<file path="src/rtl/network_pkg.sv">
// Shared definitions for the Network control path: sequencer state encoding,
// default batch/gap/watchdog constants and a width helper.
package network_pkg;

    typedef enum logic [1:0] {
        IDLE   = 2'd0,
        RUN    = 2'd1,
        GAP    = 2'd2,
        FINISH = 2'd3
    } seq_state_t;

    localparam int unsigned RUNS_DEFAULT           = 3;
    localparam int unsigned GAP_CYCLES_DEFAULT     = 4;
    localparam int unsigned TIMEOUT_CYCLES_DEFAULT = 1024;

    // Index/counter width that never collapses to zero bits.
    function automatic int unsigned width_of(input int unsigned n);
        return (n > 1) ? $clog2(n) : 1;
    endfunction

endpackage

</file>
<file path="src/rtl/network_run_sequencer_rise_detect.sv">
// Rising-edge detector for the Network done level; holds the done_q history register.
module rise_detect (
    input  logic clk,
    input  logic reset,
    input  logic d,
    output logic rise
);

    logic done_q;

    always_ff @(posedge clk or negedge reset) begin
        if (!reset) begin
            done_q <= 1'b0;
        end else begin
            done_q <= d;
        end
    end

    assign rise = d & ~done_q;

endmodule

</file>
<file path="src/rtl/network_run_sequencer.sv">
// Runs Network RUNS times per go request with idle gaps, capturing each out bit.
// Optional per-run watchdog enabled by defining SEQ_TIMEOUT_EN.
module network_run_sequencer
    import network_pkg::*;
#(
    parameter int unsigned RUNS           = RUNS_DEFAULT,
    parameter int unsigned GAP_CYCLES     = GAP_CYCLES_DEFAULT,
    parameter int unsigned TIMEOUT_CYCLES = TIMEOUT_CYCLES_DEFAULT
) (
    input  logic                        clk,
    input  logic                        reset,
    input  logic                        go,
    input  logic                        net_done,
    input  logic                        net_out,
    output logic                        net_start,
    output logic                        busy,
    output logic                        batch_done,
    output logic [RUNS-1:0]             results,
    output logic [$clog2(RUNS+1)-1:0]   run_count,
    output logic                        timeout
);

    localparam int unsigned CW = $clog2(RUNS + 1);
    localparam int unsigned IW = width_of(RUNS);
    localparam int unsigned GW = width_of(GAP_CYCLES);
    localparam logic [IW-1:0] LAST_IDX = IW'(RUNS - 1);
    localparam logic [GW-1:0] GAP_LAST = GW'(GAP_CYCLES - 1);

    seq_state_t     state, state_n;
    logic [IW-1:0]  idx, idx_n;
    logic [GW-1:0]  gap_cnt, gap_n;
    logic [RUNS-1:0] results_n;
    logic [CW-1:0]  count_n;
    logic           net_rise;
    logic           done_rise;

    rise_detect u_rise (
        .clk   (clk),
        .reset (reset),
        .d     (net_done),
        .rise  (net_rise)
    );

    assign done_rise = net_rise & (state == RUN);

`ifdef SEQ_TIMEOUT_EN
    localparam int unsigned TW = width_of(TIMEOUT_CYCLES);
    localparam logic [TW-1:0] TOUT_LAST = TW'(TIMEOUT_CYCLES - 1);

    logic [TW-1:0] tcnt, tcnt_n;
    logic          timeout_n;

    always_ff @(posedge clk or negedge reset) begin
        if (!reset) begin
            tcnt    <= '0;
            timeout <= 1'b0;
        end else begin
            tcnt    <= tcnt_n;
            timeout <= timeout_n;
        end
    end
`else
    assign timeout = 1'b0;

    // Keeps the watchdog limit parameter referenced when the watchdog is absent.
    if (TIMEOUT_CYCLES == 0) begin : g_unused_timeout_limit
    end
`endif

    always_comb begin
        state_n   = state;
        idx_n     = idx;
        gap_n     = gap_cnt;
        results_n = results;
        count_n   = run_count;
`ifdef SEQ_TIMEOUT_EN
        tcnt_n    = tcnt;
        timeout_n = timeout;
`endif
        unique case (state)
            IDLE: begin
                if (go) begin
                    results_n = '0;
                    count_n   = '0;
                    idx_n     = '0;
`ifdef SEQ_TIMEOUT_EN
                    tcnt_n    = '0;
                    timeout_n = 1'b0;
`endif
                    state_n   = RUN;
                end
            end
            RUN: begin
                // The index parks on the last run so it never exceeds RUNS-1.
                if (done_rise) begin
                    results_n[idx] = net_out;
                    count_n        = run_count + 1'b1;
                    if (idx == LAST_IDX) begin
                        state_n = FINISH;
                    end else begin
                        idx_n   = idx + 1'b1;
                        gap_n   = '0;
                        state_n = GAP;
                    end
                end
`ifdef SEQ_TIMEOUT_EN
                else if (tcnt == TOUT_LAST) begin
                    timeout_n = 1'b1;
                    state_n   = FINISH;
                end else begin
                    tcnt_n = tcnt + 1'b1;
                end
`endif
            end
            GAP: begin
                if (gap_cnt == GAP_LAST) begin
                    state_n = RUN;
`ifdef SEQ_TIMEOUT_EN
                    tcnt_n  = '0;
`endif
                end else begin
                    gap_n = gap_cnt + 1'b1;
                end
            end
            FINISH: begin
                state_n = IDLE;
            end
            default: begin
                state_n = IDLE;
            end
        endcase
    end

    // Outputs are decoded from the next state so every output leaves a flop.
    always_ff @(posedge clk or negedge reset) begin
        if (!reset) begin
            state      <= IDLE;
            idx        <= '0;
            gap_cnt    <= '0;
            results    <= '0;
            run_count  <= '0;
            net_start  <= 1'b0;
            busy       <= 1'b0;
            batch_done <= 1'b0;
        end else begin
            state      <= state_n;
            idx        <= idx_n;
            gap_cnt    <= gap_n;
            results    <= results_n;
            run_count  <= count_n;
            net_start  <= (state_n == RUN);
            busy       <= (state_n != IDLE);
            batch_done <= (state_n == FINISH);
        end
    end

endmodule

</file>
<file path="config.mk">
export PLATFORM = ihp-sg13g2
export DESIGN_NAME = network_run_sequencer
export DESIGN_NICKNAME = d
export VERILOG_FILES = /design/src/rtl/network_pkg.sv /design/src/rtl/network_run_sequencer_rise_detect.sv /design/src/rtl/network_run_sequencer.sv
export SDC_FILE = /design/constraint.sdc
export NUM_CORES = 1
export LEC_CHECK = 0
export BUFFER_PORTS_ARGS = -buffer_cell sg13g2_buf_2
export CAP_MARGIN = 30
export CORE_AREA = 22 22 85 88
export CTS_BUF_LIST = sg13g2_buf_4 sg13g2_buf_8 sg13g2_buf_16
export CTS_CLUSTER_DIAMETER = 100
export DETAILED_ROUTE_END_ITERATION = 12
export DIE_AREA = 0 0 107 110
export GPL_TIMING_DRIVEN = 0
export PLACE_DENSITY = 0.62
export REMOVE_ABC_BUFFERS = 1
export SLEW_MARGIN = 15
export SYNTH_ARGS = -nofsm -noshare
export SYNTH_HDL_FRONTEND = slang
export SYNTH_SLANG_ARGS = --single-unit
</file>
<file path="constraint.sdc">
create_clock -name clk -period 0.91 [get_ports clk]
set_input_delay 0.273 -clock clk [delete_from_list [all_inputs] [get_ports clk]]
set_output_delay 0.273 -clock clk [all_outputs]
set_load 0.1 [all_outputs]
</file>
After elaboration in Yosys (flattened, before gate mapping)

Cells that the tools add are included.

Shift operators: 0
Magnitude comparators: 2
Divide/modulo/power cells: 0
Equal/unequal tests: 11
Multiply operators: 0
Add/sub/neg operators: 3
Reduce and logical (&&, ||, !) cells: 8
Bitwise gates (word level): 3
Multiplexer cells: 21

Operator list:

| kind                                                                                | count |
|---|---|
| 2-bit two-way mux                                                                   | 10 |
| 2-bit one-hot mux with 2 select lines                                               | 3 |
| 2-bit == test, second input constant                                                | 5 |
| 2-bit != test, second input constant                                                | 4 |
| 2-bit one-hot mux with 4 select lines                                               | 1 |
| 4-bit AND reduction                                                                 | 2 |
| 2-bit by 1-bit adder with 2-bit output, second input constant                       | 3 |
| 3-bit two-way mux                                                                   | 2 |
| 3-bit one-hot mux with 2 select lines                                               | 1 |
| 2-bit nonzero test                                                                  | 3 |
| 2-bit by 1-bit == test with 1-bit output, second input constant                     | 2 |
| 3-bit bitwise mux                                                                   | 1 |
| 2-bit by 3-bit < comparator with 1-bit output, second input constant                | 1 |
| 3-bit AND reduction                                                                 | 1 |
| 1-bit AND                                                                           | 2 |
| 1-bit demux with 2-bit select                                                       | 1 |
| 2-bit by 1-bit greater-or-equal comparator with 1-bit output, second input constant | 1 |
| 2-bit logical NOT                                                                   | 1 |
| 1-bit two-way mux                                                                   | 2 |
| 1-bit logical AND                                                                   | 1 |
| 1-bit NOT                                                                           | 1 |

Bits in registers: 15
Logic and storage cells: 57
ROM bits: 0
Memories kept: 0
RAM bits: 0
Latch bits: 0
Bits of input ports: 5
Output and inout bits: 9

Logic depth before layout (Yosys ltp)

Gate-level depths: netlist of the first run.

Depth after elaboration: 7
Depth in mapped cells: 5
Depth with buffers taken out: 3

Hierarchy

A second synthesis of the first run with hierarchy kept.

Cell total of the unflattened synthesis: 81
Area, all modules: 1,371.6 sq um

By module, submodules not included:

| module                | cells each | area an instance (sq um) | seq. area each (sq um) | instances |
|---|---|---|---|---|
| network_run_sequencer | 79         | 1,309.9                  | 685.8                  | 1 |
| rise_detect           | 2          | 61.7                     | 49.0                   | 1 |

Worst setup path before layout of the first run

Ideal clock, no wire load.

Kind: register to register
Start point: reg run_count[0]
End point: reg run_count[1]
Slack: -0.016 ns
Setup time: 0.128 ns
Path buffers: 0
Period minus slack after synthesis: 0.926 ns
Data required time: 0.782 ns
Data arrival time: 0.798 ns
Stages on the path, launching flop included: 4
Path through: dfrbpq_1 > inv_1 > or4_1 > o21ai_1

Cells in the longest elaborated chain, start to end: 3

Ends and longest elaborated chain:

| item                                   | line                         | RTL |
|---|---|---|
| from (decl)                            | network_run_sequencer.sv:19  | `output logic [$clog2(RUNS+1)-1:0] run_count,` |
| from (signal assigned)                 | network_run_sequencer.sv:150 | `run_count <= count_n;` |
| 2-bit by 1-bit adder with 2-bit output | network_run_sequencer.sv:97  | `count_n = run_count + 1'b1;` |
| 2-bit two-way mux                      | network_run_sequencer.sv:95  | `if (done_rise) begin` |
| 2-bit one-hot mux with 2 select lines  | network_run_sequencer.sv:80  | `unique case (state)` |

Every way passes these cells. The select of a mux whose other input is x is not followed.
A chain may end at the register's enable or synchronous reset.

Worst setup path in the final report of the first run

Start point: reg state[0]
End point: reg idx[1]

Cells in the longest elaborated chain, start to end: 4
Elaborated cells on any way between the ends: 9
Classes of those cells: eq/ne: 4; mux: 1; bitwise: 1; reduce/logical: 3

Ends and longest elaborated chain:

| item                                     | line                                                     | RTL |
|---|---|---|
| from (decl)                              | network_run_sequencer.sv:29                              | `seq_state_t state, state_n;` |
| from (signal assigned)                   | network_run_sequencer.sv:146                             | `state <= state_n;` |
| 2-bit by 1-bit == test with 1-bit output | network_run_sequencer.sv:44, network_run_sequencer.sv:80 |  |
| 1-bit AND                                | network_run_sequencer.sv:44                              | `assign done_rise = net_rise & (state == RUN);` |
| 2-bit != test (no line)                  | n/a                                                      |  |
| 4-bit AND reduction (no line)            | n/a                                                      |  |
| to (signal assigned)                     | network_run_sequencer.sv:147                             | `idx <= idx_n;` |
| to (decl)                                | network_run_sequencer.sv:30                              | `logic [IW-1:0] idx, idx_n;` |

Parallel ways exist; a longest one is shown, timed or not.

==> results of run 1 <==
-- state kept, by name, indices dropped and copies added, names as in the netlist --
name and count:
state 2, idx 2, run_count 2, gap_cnt 2, net_start 1, u_rise.done_q 1, results 3, busy 1
batch_done 1
-- layer usage --
layer	routed length (um)	global-route usage, %
Metal2	1184	7.108
Metal3	1091	5.064
Metal4	34	0
Metal5	0	0
-- logic make-up (layout without fill, tap and decap cells) --
group / after synthesis / in the layout / synth area share (%)
buf+inv: 16 / 43 / 9.858
compound gates: 23 / 23 / 17.63
flops: 15 / 15 / 52.53
simple gates: 25 / 25 / 18.16
mux: 1 / 1 / 1.297
other cells: 1 / 1 / 0.5188
-- cells in the mapped netlist (all sizes together) --
cell and number:
nor2b 5, o21ai 8, and2 1, nor2 1, or4 4, a221oi 5
nor3 4, a21oi 6, nand2b 6, a22oi 2, mux2 1, nand2 1
or3 1, or2 1, dfrbpq 15, buf 6, nand3b 1, a21o 2
inv 10, tielo 1
-- power by group through the flow --
stage | logic [mW] | clock network, mW | registers (mW)
floorplan | 0.385 | 0 | 1.88
global placement | 1.04 | 0 | 1.45
detailed placement | 1.19 | 0 | 1.36
CTS | 1.29 | 0.371 | 1.37
global route | 1.41 | 0.398 | 1.41
finish | 1.32 | 0.363 | 1.39
-- metrics by stage --
stage,setup slack [ps],utilization [%],instances
finish,18.55,41.81,108
global route,-29.76,41.81,108
CTS,-0.09870,40.50,104
detailed placement,-359.8,36.87,96
global placement,-372.4,35.25,87
floorplan,-180.1,-,75
-- area by class of cell --
class | instances | area share (%)
tie cells | 1 | 0.4296
clock buffers | 5 | 4.296
clock inverters | 1 | 0.3222
inverters | 10 | 3.222
multi-input cells | 49 | 31.15
flip-flops and latches | 15 | 43.61
repair buffers | 27 | 16.97
-- critical path, cell delays in order, from the launching register on --
cell and delay (ps):
sg13g2_dfrbpq_2 200, sg13g2_buf_8 80, sg13g2_nand3b_1 70, sg13g2_buf_2 100, sg13g2_buf_8 80, sg13g2_or3_2 160
sg13g2_a22oi_1 80
-- timing repair --
| action | in CTS | in global routing |
|---|---|---|
| resized for setup | 9 | 4 |
| setup buffers | 3 | 5 |
| endpoints found under the setup margin | 13 | 13 |
| hold buffers | 0 | 0 |
| pin swaps | 0 | 5 |
-- worst max-delay path by stage --
stage / startpoint / endpoint / slack [ps] / depth (start not counted)
6_report: state[0]$_DFF_PN0_ / idx[1]$_DFFE_PN0P_ / 20 / 6
5_1_grt: state[0]$_DFF_PN0_ / idx[1]$_DFFE_PN0P_ / -30 / 6
3_3_place_gp: state[0]$_DFF_PN0_ / idx[1]$_DFFE_PN0P_ / -370 / 3
4_1_cts: state[0]$_DFF_PN0_ / idx[1]$_DFFE_PN0P_ / -0.1 / 6
3_5_place_dp: state[0]$_DFF_PN0_ / results[0]$_DFFE_PN0P_ / -360 / 7
2_1_floorplan: state[0]$_DFF_PN0_ / idx[1]$_DFFE_PN0P_ / -180 / 3
==> impl_metrics.csv, run 1 <==
group,metric,value,unit
route,drt_drc_violations_left,0,
route,drtAntennaViolNets,0,
worst_hold_path,beginning_of_the_worst_hold_path,"net_done",
layout,fill_cells,243,
critical_path,setup.worst_path.end_class,"flip-flop",
power_and_ir_drop,power.share.sequential,45.2,%
critical_path,timing.setup.critical_path_class,"flip-flop to flip-flop",
synthesis,post-synth-top-area-cell,"sg13g2_dfrbpq_1",
power_and_ir_drop,p_int,1.932,mW
cts,clock_path_buffers,2,
layout,final_cell_mix,"sg13g2_dfrbpq_1 (14), sg13g2_inv_1 (11), sg13g2_buf_2 (11)",
cts,htree_levels,2,
worst_hold_path,worstHoldEndpoint,"u_rise.done_q$_DFF_PN0_",
layout,area.sequential,736.6,um2
critical_path,cp-start-kind,"flip-flop",
critical_path,timing.rr.start,"state[0]$_DFF_PN0_",
critical_path,data_required_time_at_the_worst_endpoint,960,ps
placed_design,gp_congestion,0.4651,
timing,relSlewSlack,91.31,%
worst_hold_path,hp-class,"input port to flip-flop",
route,routedWlPerCell,21.38,um
synthesis,yosysUniqueCellTypes,22,
placed_design,port-buffer-count,12,
floorplan,fp.dieH,110,um
timing,worst-slew-pin-transition,217.9,ps
layout,final_common_cell,"sg13g2_dfrbpq_1",
synthesis,yosys.area.top_type_share,52.53,%
power_and_ir_drop,p_comb_share,43.0,%
critical_path,r2r_cells,6,
timing,final_hold_viol_count,0,
timing,max_fanout_violation_count,0,
floorplan,std_cell_rows,17,
cts,clock_insertion_delay_at_the_later_pin_of_the_skew_report,180,ps
synthesis,postSynthAreaPerCell,17.27,um2
flow_run,max-cap-violations,0,
layout,antenna_cells_inserted,0,
power_and_ir_drop,swShare,37.11,%
power_and_ir_drop,total_switching_power,1.140,mW
timing,layout_worst_path_cycle_share,97.96,%
synthesis,synth_cells,81,
global_routing,grt_pass1_wl,3700,um
layout,multi_input_comb_area,526.2,um2
floorplan,dieWidth,107,um
global_routing,grt_antenna_before_repair,0,
status,run_status,"complete, no violations",
route,routed_via_density,5.991,
cts,worst_setup_hold_path_clk_slew,40,ps
placed_design,detailedPlacementHpwl,1735,um
floorplan,floorplan.tapcells,0,
critical_path,ff2ff_setup_slack,20,ps
timing,finalWorstPathRequiredPeriod,891.4,ps
critical_path,timing.rr.end,"idx[1]$_DFFE_PN0P_",
synthesis,synth.top_cells.by_area,"sg13g2_dfrbpq_1 (53%), sg13g2_a221oi_1 (5.2%), sg13g2_o21ai_1 (5.2%)",
timing,slew_violations,0,
critical_path,cp_data_arrival_time,950,ps
power_and_ir_drop,totalPowerFinal,3.072,mW
global_routing,grt_start_max_net_pins,9,
power_and_ir_drop,ir_worst_vdd,7290,uV
cts,cts_sinks,15,
timing,fin_worst_skew,3.733,ps
power_and_ir_drop,cellPowerDensity,1819,mW/mm2
global_routing,grt.total_usage,2.992,%
placed_design,placed_cell_area,0.001490,mm2
power_and_ir_drop,clock_power_share,11.8,%
synthesis,synth_sequential_area_ratio,52.53,%
synthesis,netlist_area,0.001399,mm2
critical_path,max_fo_critical_path,7,
power_and_ir_drop,cellLeakagePower,158.3,nW
route,dr_total_vias,647,
timing,report.final.setup_viol,0,
layout,drive_above_1_share,24.07,%
route,postRouteWirelength,2309,um
synthesis,ys_ff_latch,15,
cts,cts_inserted_buffers,5,
floorplan,placeableCoreArea,0.004041,mm2
global_routing,vias_in_the_first_global_route,618,
timing,fmax,1122,MHz
floorplan,die_area,0.01177,mm2
synthesis,ys.warnings.count,1,
route,firstDrtPassIters,4,
timing,grt_setup_unrepaired,"true",
layout,fin_nets,114,
floorplan,effective_utilization_at_floorplan,34.62,%
cts,tritoncts,"done",
global_routing,grt.overflow.total,0,
timing,whs,189.3,ps
cts,clockRootBuffer,"sg13g2_buf_4",
timing,setup-tns-final,0,ps
worst_hold_path,whs_path_depth,1,
floorplan,pin_count,14,
layout,synthToLayoutAreaGrowth,20.75,%
layout,postLayoutCellArea,0.001689,mm2
route,drtIter0Drc,54,
No activity file was read; power rests on OpenSTA's default activity.
==> run 2: changes to the inputs <==
--- a/config.mk
+++ b/config.mk
@@ -5,6 +5,7 @@
 export SDC_FILE = /design/constraint.sdc
 export NUM_CORES = 1
 export LEC_CHECK = 0
+export ABC_AREA = 1
 export BUFFER_PORTS_ARGS = -buffer_cell sg13g2_buf_2
 export CAP_MARGIN = 30
 export CORE_AREA = 22 22 85 88
@@ -13,7 +14,7 @@
 export DETAILED_ROUTE_END_ITERATION = 12
 export DIE_AREA = 0 0 107 110
 export GPL_TIMING_DRIVEN = 0
-export PLACE_DENSITY = 0.62
+export PLACE_DENSITY = 0.59
 export REMOVE_ABC_BUFFERS = 1
 export SLEW_MARGIN = 15
 export SYNTH_ARGS = -nofsm -noshare
==> constraint.sdc (replaced) <==
create_clock -name clk -period 0.91 [get_ports clk]
set_input_delay 0.0455 -clock clk [delete_from_list [all_inputs] [get_ports clk]]
set_output_delay 0.0455 -clock clk [all_outputs]
set_load 0.1 [all_outputs]
==> impl_metrics.csv, run 2 <==
group,metric,value,unit
status,run_status,"complete, no violations",
synthesis,yosysUniqueCellTypes,16,
route,routedWlPerCell,18.98,um
layout,antenna_cells_inserted,0,
timing,worst-slew-pin-transition,229.0,ps
route,routed_via_density,5.243,
critical_path,timing.setup.critical_path_class,"flip-flop to flip-flop",
layout,final_common_cell,"sg13g2_nand2_1",
cts,cts_inserted_buffers,5,
floorplan,dieWidth,107,um
global_routing,grt_pass1_wl,3261,um
floorplan,pin_count,14,
flow_run,max-cap-violations,0,
global_routing,vias_in_the_first_global_route,598,
global_routing,grt_antenna_before_repair,0,
worst_hold_path,hp-class,"input port to flip-flop",
timing,final_hold_viol_count,0,
timing,layout_worst_path_cycle_share,93.29,%
critical_path,cpMostUsedCell,"sg13g2_nand2_1",
synthesis,post_synth_most_frequent_cells,"sg13g2_nand2_1 (24), sg13g2_dfrbpq_1 (15), sg13g2_nand3_1 (8), sg13g2_nor2_1 (8), sg13g2_inv_1 (7)",
power_and_ir_drop,cellPowerDensity,1961,mW/mm2
route,wirelength_metal2,1106,um
floorplan,effective_utilization_at_floorplan,32.02,%
route,drtAntennaViolNets,0,
floorplan,fp.dieH,110,um
layout,largest_register_ffs,3,
placed_design,gp_congestion,0.4660,
critical_path,setup.worst_path.end_class,"flip-flop",
synthesis,ys.warnings.count,1,
synthesis,post-synth-top-area-cell,"sg13g2_dfrbpq_1",
route,drtIter0Drc,36,
synthesis,synth.top_cells.by_area,"sg13g2_dfrbpq_1 (57%), sg13g2_nand2_1 (13%), sg13g2_nand3_1 (5.6%)",
route,detailed_routed_wire_length_on_metal3,889,um
critical_path,data_required_time_at_the_worst_endpoint,970,ps
cts,worst_setup_hold_path_clk_slew,40,ps
timing,grt_setup_unrepaired,"true",
power_and_ir_drop,ir_worst_vdd,12320,uV
route,wl_metal4,34,um
timing,max_fanout_violation_count,0,
critical_path,cp_data_arrival_time,910,ps
synthesis,yosys.area.top_type_share,56.80,%
synthesis,synth_sequential_area_ratio,56.80,%
critical_path,max_fo_critical_path,5,
floorplan,std_cell_rows,17,
critical_path,critical_path.top_delay_family,"simple AND/OR/NAND/NOR gates",
layout,fin_nets,113,
cts,htree_levels,2,
cts,cts_sinks,15,
timing,relSlewSlack,90.87,%
critical_path,timing.critical_path.buf_inv,2,
timing,report.final.setup_viol,0,
floorplan,die_area,0.01177,mm2
route,postRouteWirelength,2031,um
timing,finalWorstPathRequiredPeriod,848.9,ps
floorplan,floorplan.tapcells,0,
layout,synthToLayoutAreaGrowth,17.81,%
floorplan,placeableCoreArea,0.004041,mm2
synthesis,yosys_most_used_dff,"sg13g2_dfrbpq_1",
placed_design,detailedPlacementHpwl,1543,um
cts,tritoncts,"done",
route,firstDrtPassIters,2,
global_routing,grt.total_usage,2.651,%
layout,drive_above_1_share,22.43,%
critical_path,cp-start-kind,"flip-flop",
synthesis,netlist_area,0.001294,mm2
placed_design,port-buffer-count,12,
layout,regMostFlops,"results",
timing,slew_violations,0,
synthesis,ys_ff_latch,15,
route,dr_total_vias,561,
power_and_ir_drop,totalPowerFinal,2.988,mW
critical_path,cpPeakStageDelay,190,ps
critical_path,crit_chain,"inv_4, nor2_2, nand2_2, nand2_2, buf_1, nand2_1, nand2_1, nand2_1",
cts,clockRootBuffer,"sg13g2_buf_4",
timing,fin_worst_skew,6.108,ps
critical_path,critical_path.slowest_cell,"sg13g2_dfrbpq_1",
synthesis,postSynthAreaPerCell,15.59,um2
cts,clock_insertion_delay_at_the_later_pin_of_the_skew_report,180,ps
synthesis,synth_cells,83,
cts,clock_path_buffers,2,
layout,final_cell_mix,"sg13g2_nand2_1 (24), sg13g2_dfrbpq_1 (15), sg13g2_buf_2 (12)",
timing,fmax,1178,MHz
global_routing,grt.overflow.total,0,
route,drt_drc_violations_left,0,
power_and_ir_drop,cellLeakagePower,159.6,nW
global_routing,grt_start_max_net_pins,9,
synthesis,yosysMostFrequentCell,"sg13g2_nand2_1",
layout,final_util,37.72,%
run 2: changes by cell type after synthesis, sizes merged, moves of 5 or more:
cell	before	now
a221oi	5	0
o21ai	8	3
nor2	1	9
nand2	1	28
nand3	0	8
run 2: cell families (layout without fill, tap and decap cells):
group,Yosys count,in the layout,synth area share (%)
compound gates,5,5,3.506
buf+inv,10,34,6.171
flops,15,15,56.80
other cells,1,1,0.5610
simple gates,52,52,32.96
run 2: worst paths after layout:
check                                       start                  endpoint  slack [ps]  depth (start not counted)
setup / recovery               state[0]$_DFF_PN0_    results[2]$_DFFE_PN0P_          60                          8
hold / removal                            net_out    results[1]$_DFFE_PN0P_          60                          3
setup reg to reg               state[0]$_DFF_PN0_    results[2]$_DFFE_PN0P_          60                          8
hold reg to reg            results[0]$_DFFE_PN0P_    results[0]$_DFFE_PN0P_         290                          2
max in group asynchronous                   reset  run_count[0]$_DFFE_PN0P_         590                          2
min in group asynchronous                   reset    results[2]$_DFFE_PN0P_         260                          2
run 2: power by group:
group | internal (mW) | switching, mW | total (mW)
combinational | 0.331 | 0.916 | 1.25
sequential | 1.29 | 0.106 | 1.39
clock | 0.204 | 0.145 | 0.349
total | 1.82 | 1.17 | 2.99
run 2: per-stage QoR:
| step | setup TNS [ps] | worst slack, ps | hold slack, ps | std cells | cell area (um2) |
|---|---|---|---|---|---|
| floorplan | 0 | 33.45 | 77.73 | 81 | 1263 |
| global placement | 0 | 15.20 | 144.6 | 93 | 1372 |
| detailed placement | -199.8 | -67.21 | 148.2 | 97 | 1401 |
| CTS | 0 | 65.92 | 52.58 | 106 | 1511 |
| global route | -65.07 | -28.88 | 51.15 | 107 | 1524 |
| finish | 0 | 61.11 | 55.19 | 107 | 1524 |
run 2: per-layer routing:
metal | up-vias | part of all wire (%) | GRT usage (%)
Metal5 | - | 0 | 0
Metal1 | 316 | - | -
Metal4 | 0 | 1.7 | 0
Metal2 | 241 | 54 | 6.332
Metal3 | 4 | 44 | 4.459
run 2: repair_timing:
item,CTS,global route
hold endpoints to repair,1,0
setup endpoints to repair,4,4
pin swaps,1,1
resized for setup,1,1
setup buffers,2,1
hold buffers,1,0
run 2: area by class of cell:
| type | instances | area (um2) |
|---|---|---|
| repair buffers | 20 | 183.3 |
| inverters | 8 | 48.99 |
| flip-flops and latches | 15 | 734.8 |
| clock inverters | 1 | 5.443 |
| multi-input cells | 57 | 471.7 |
| tie cells | 1 | 7.258 |
| clock buffers | 5 | 72.58 |
| fillers | 285 | 2517 |
run 2: worst min-delay path, delay by kind of cell:
kind,cells,cell delay [ps]
and+or+nand+nor,2,80
buffers and inverters,1,70
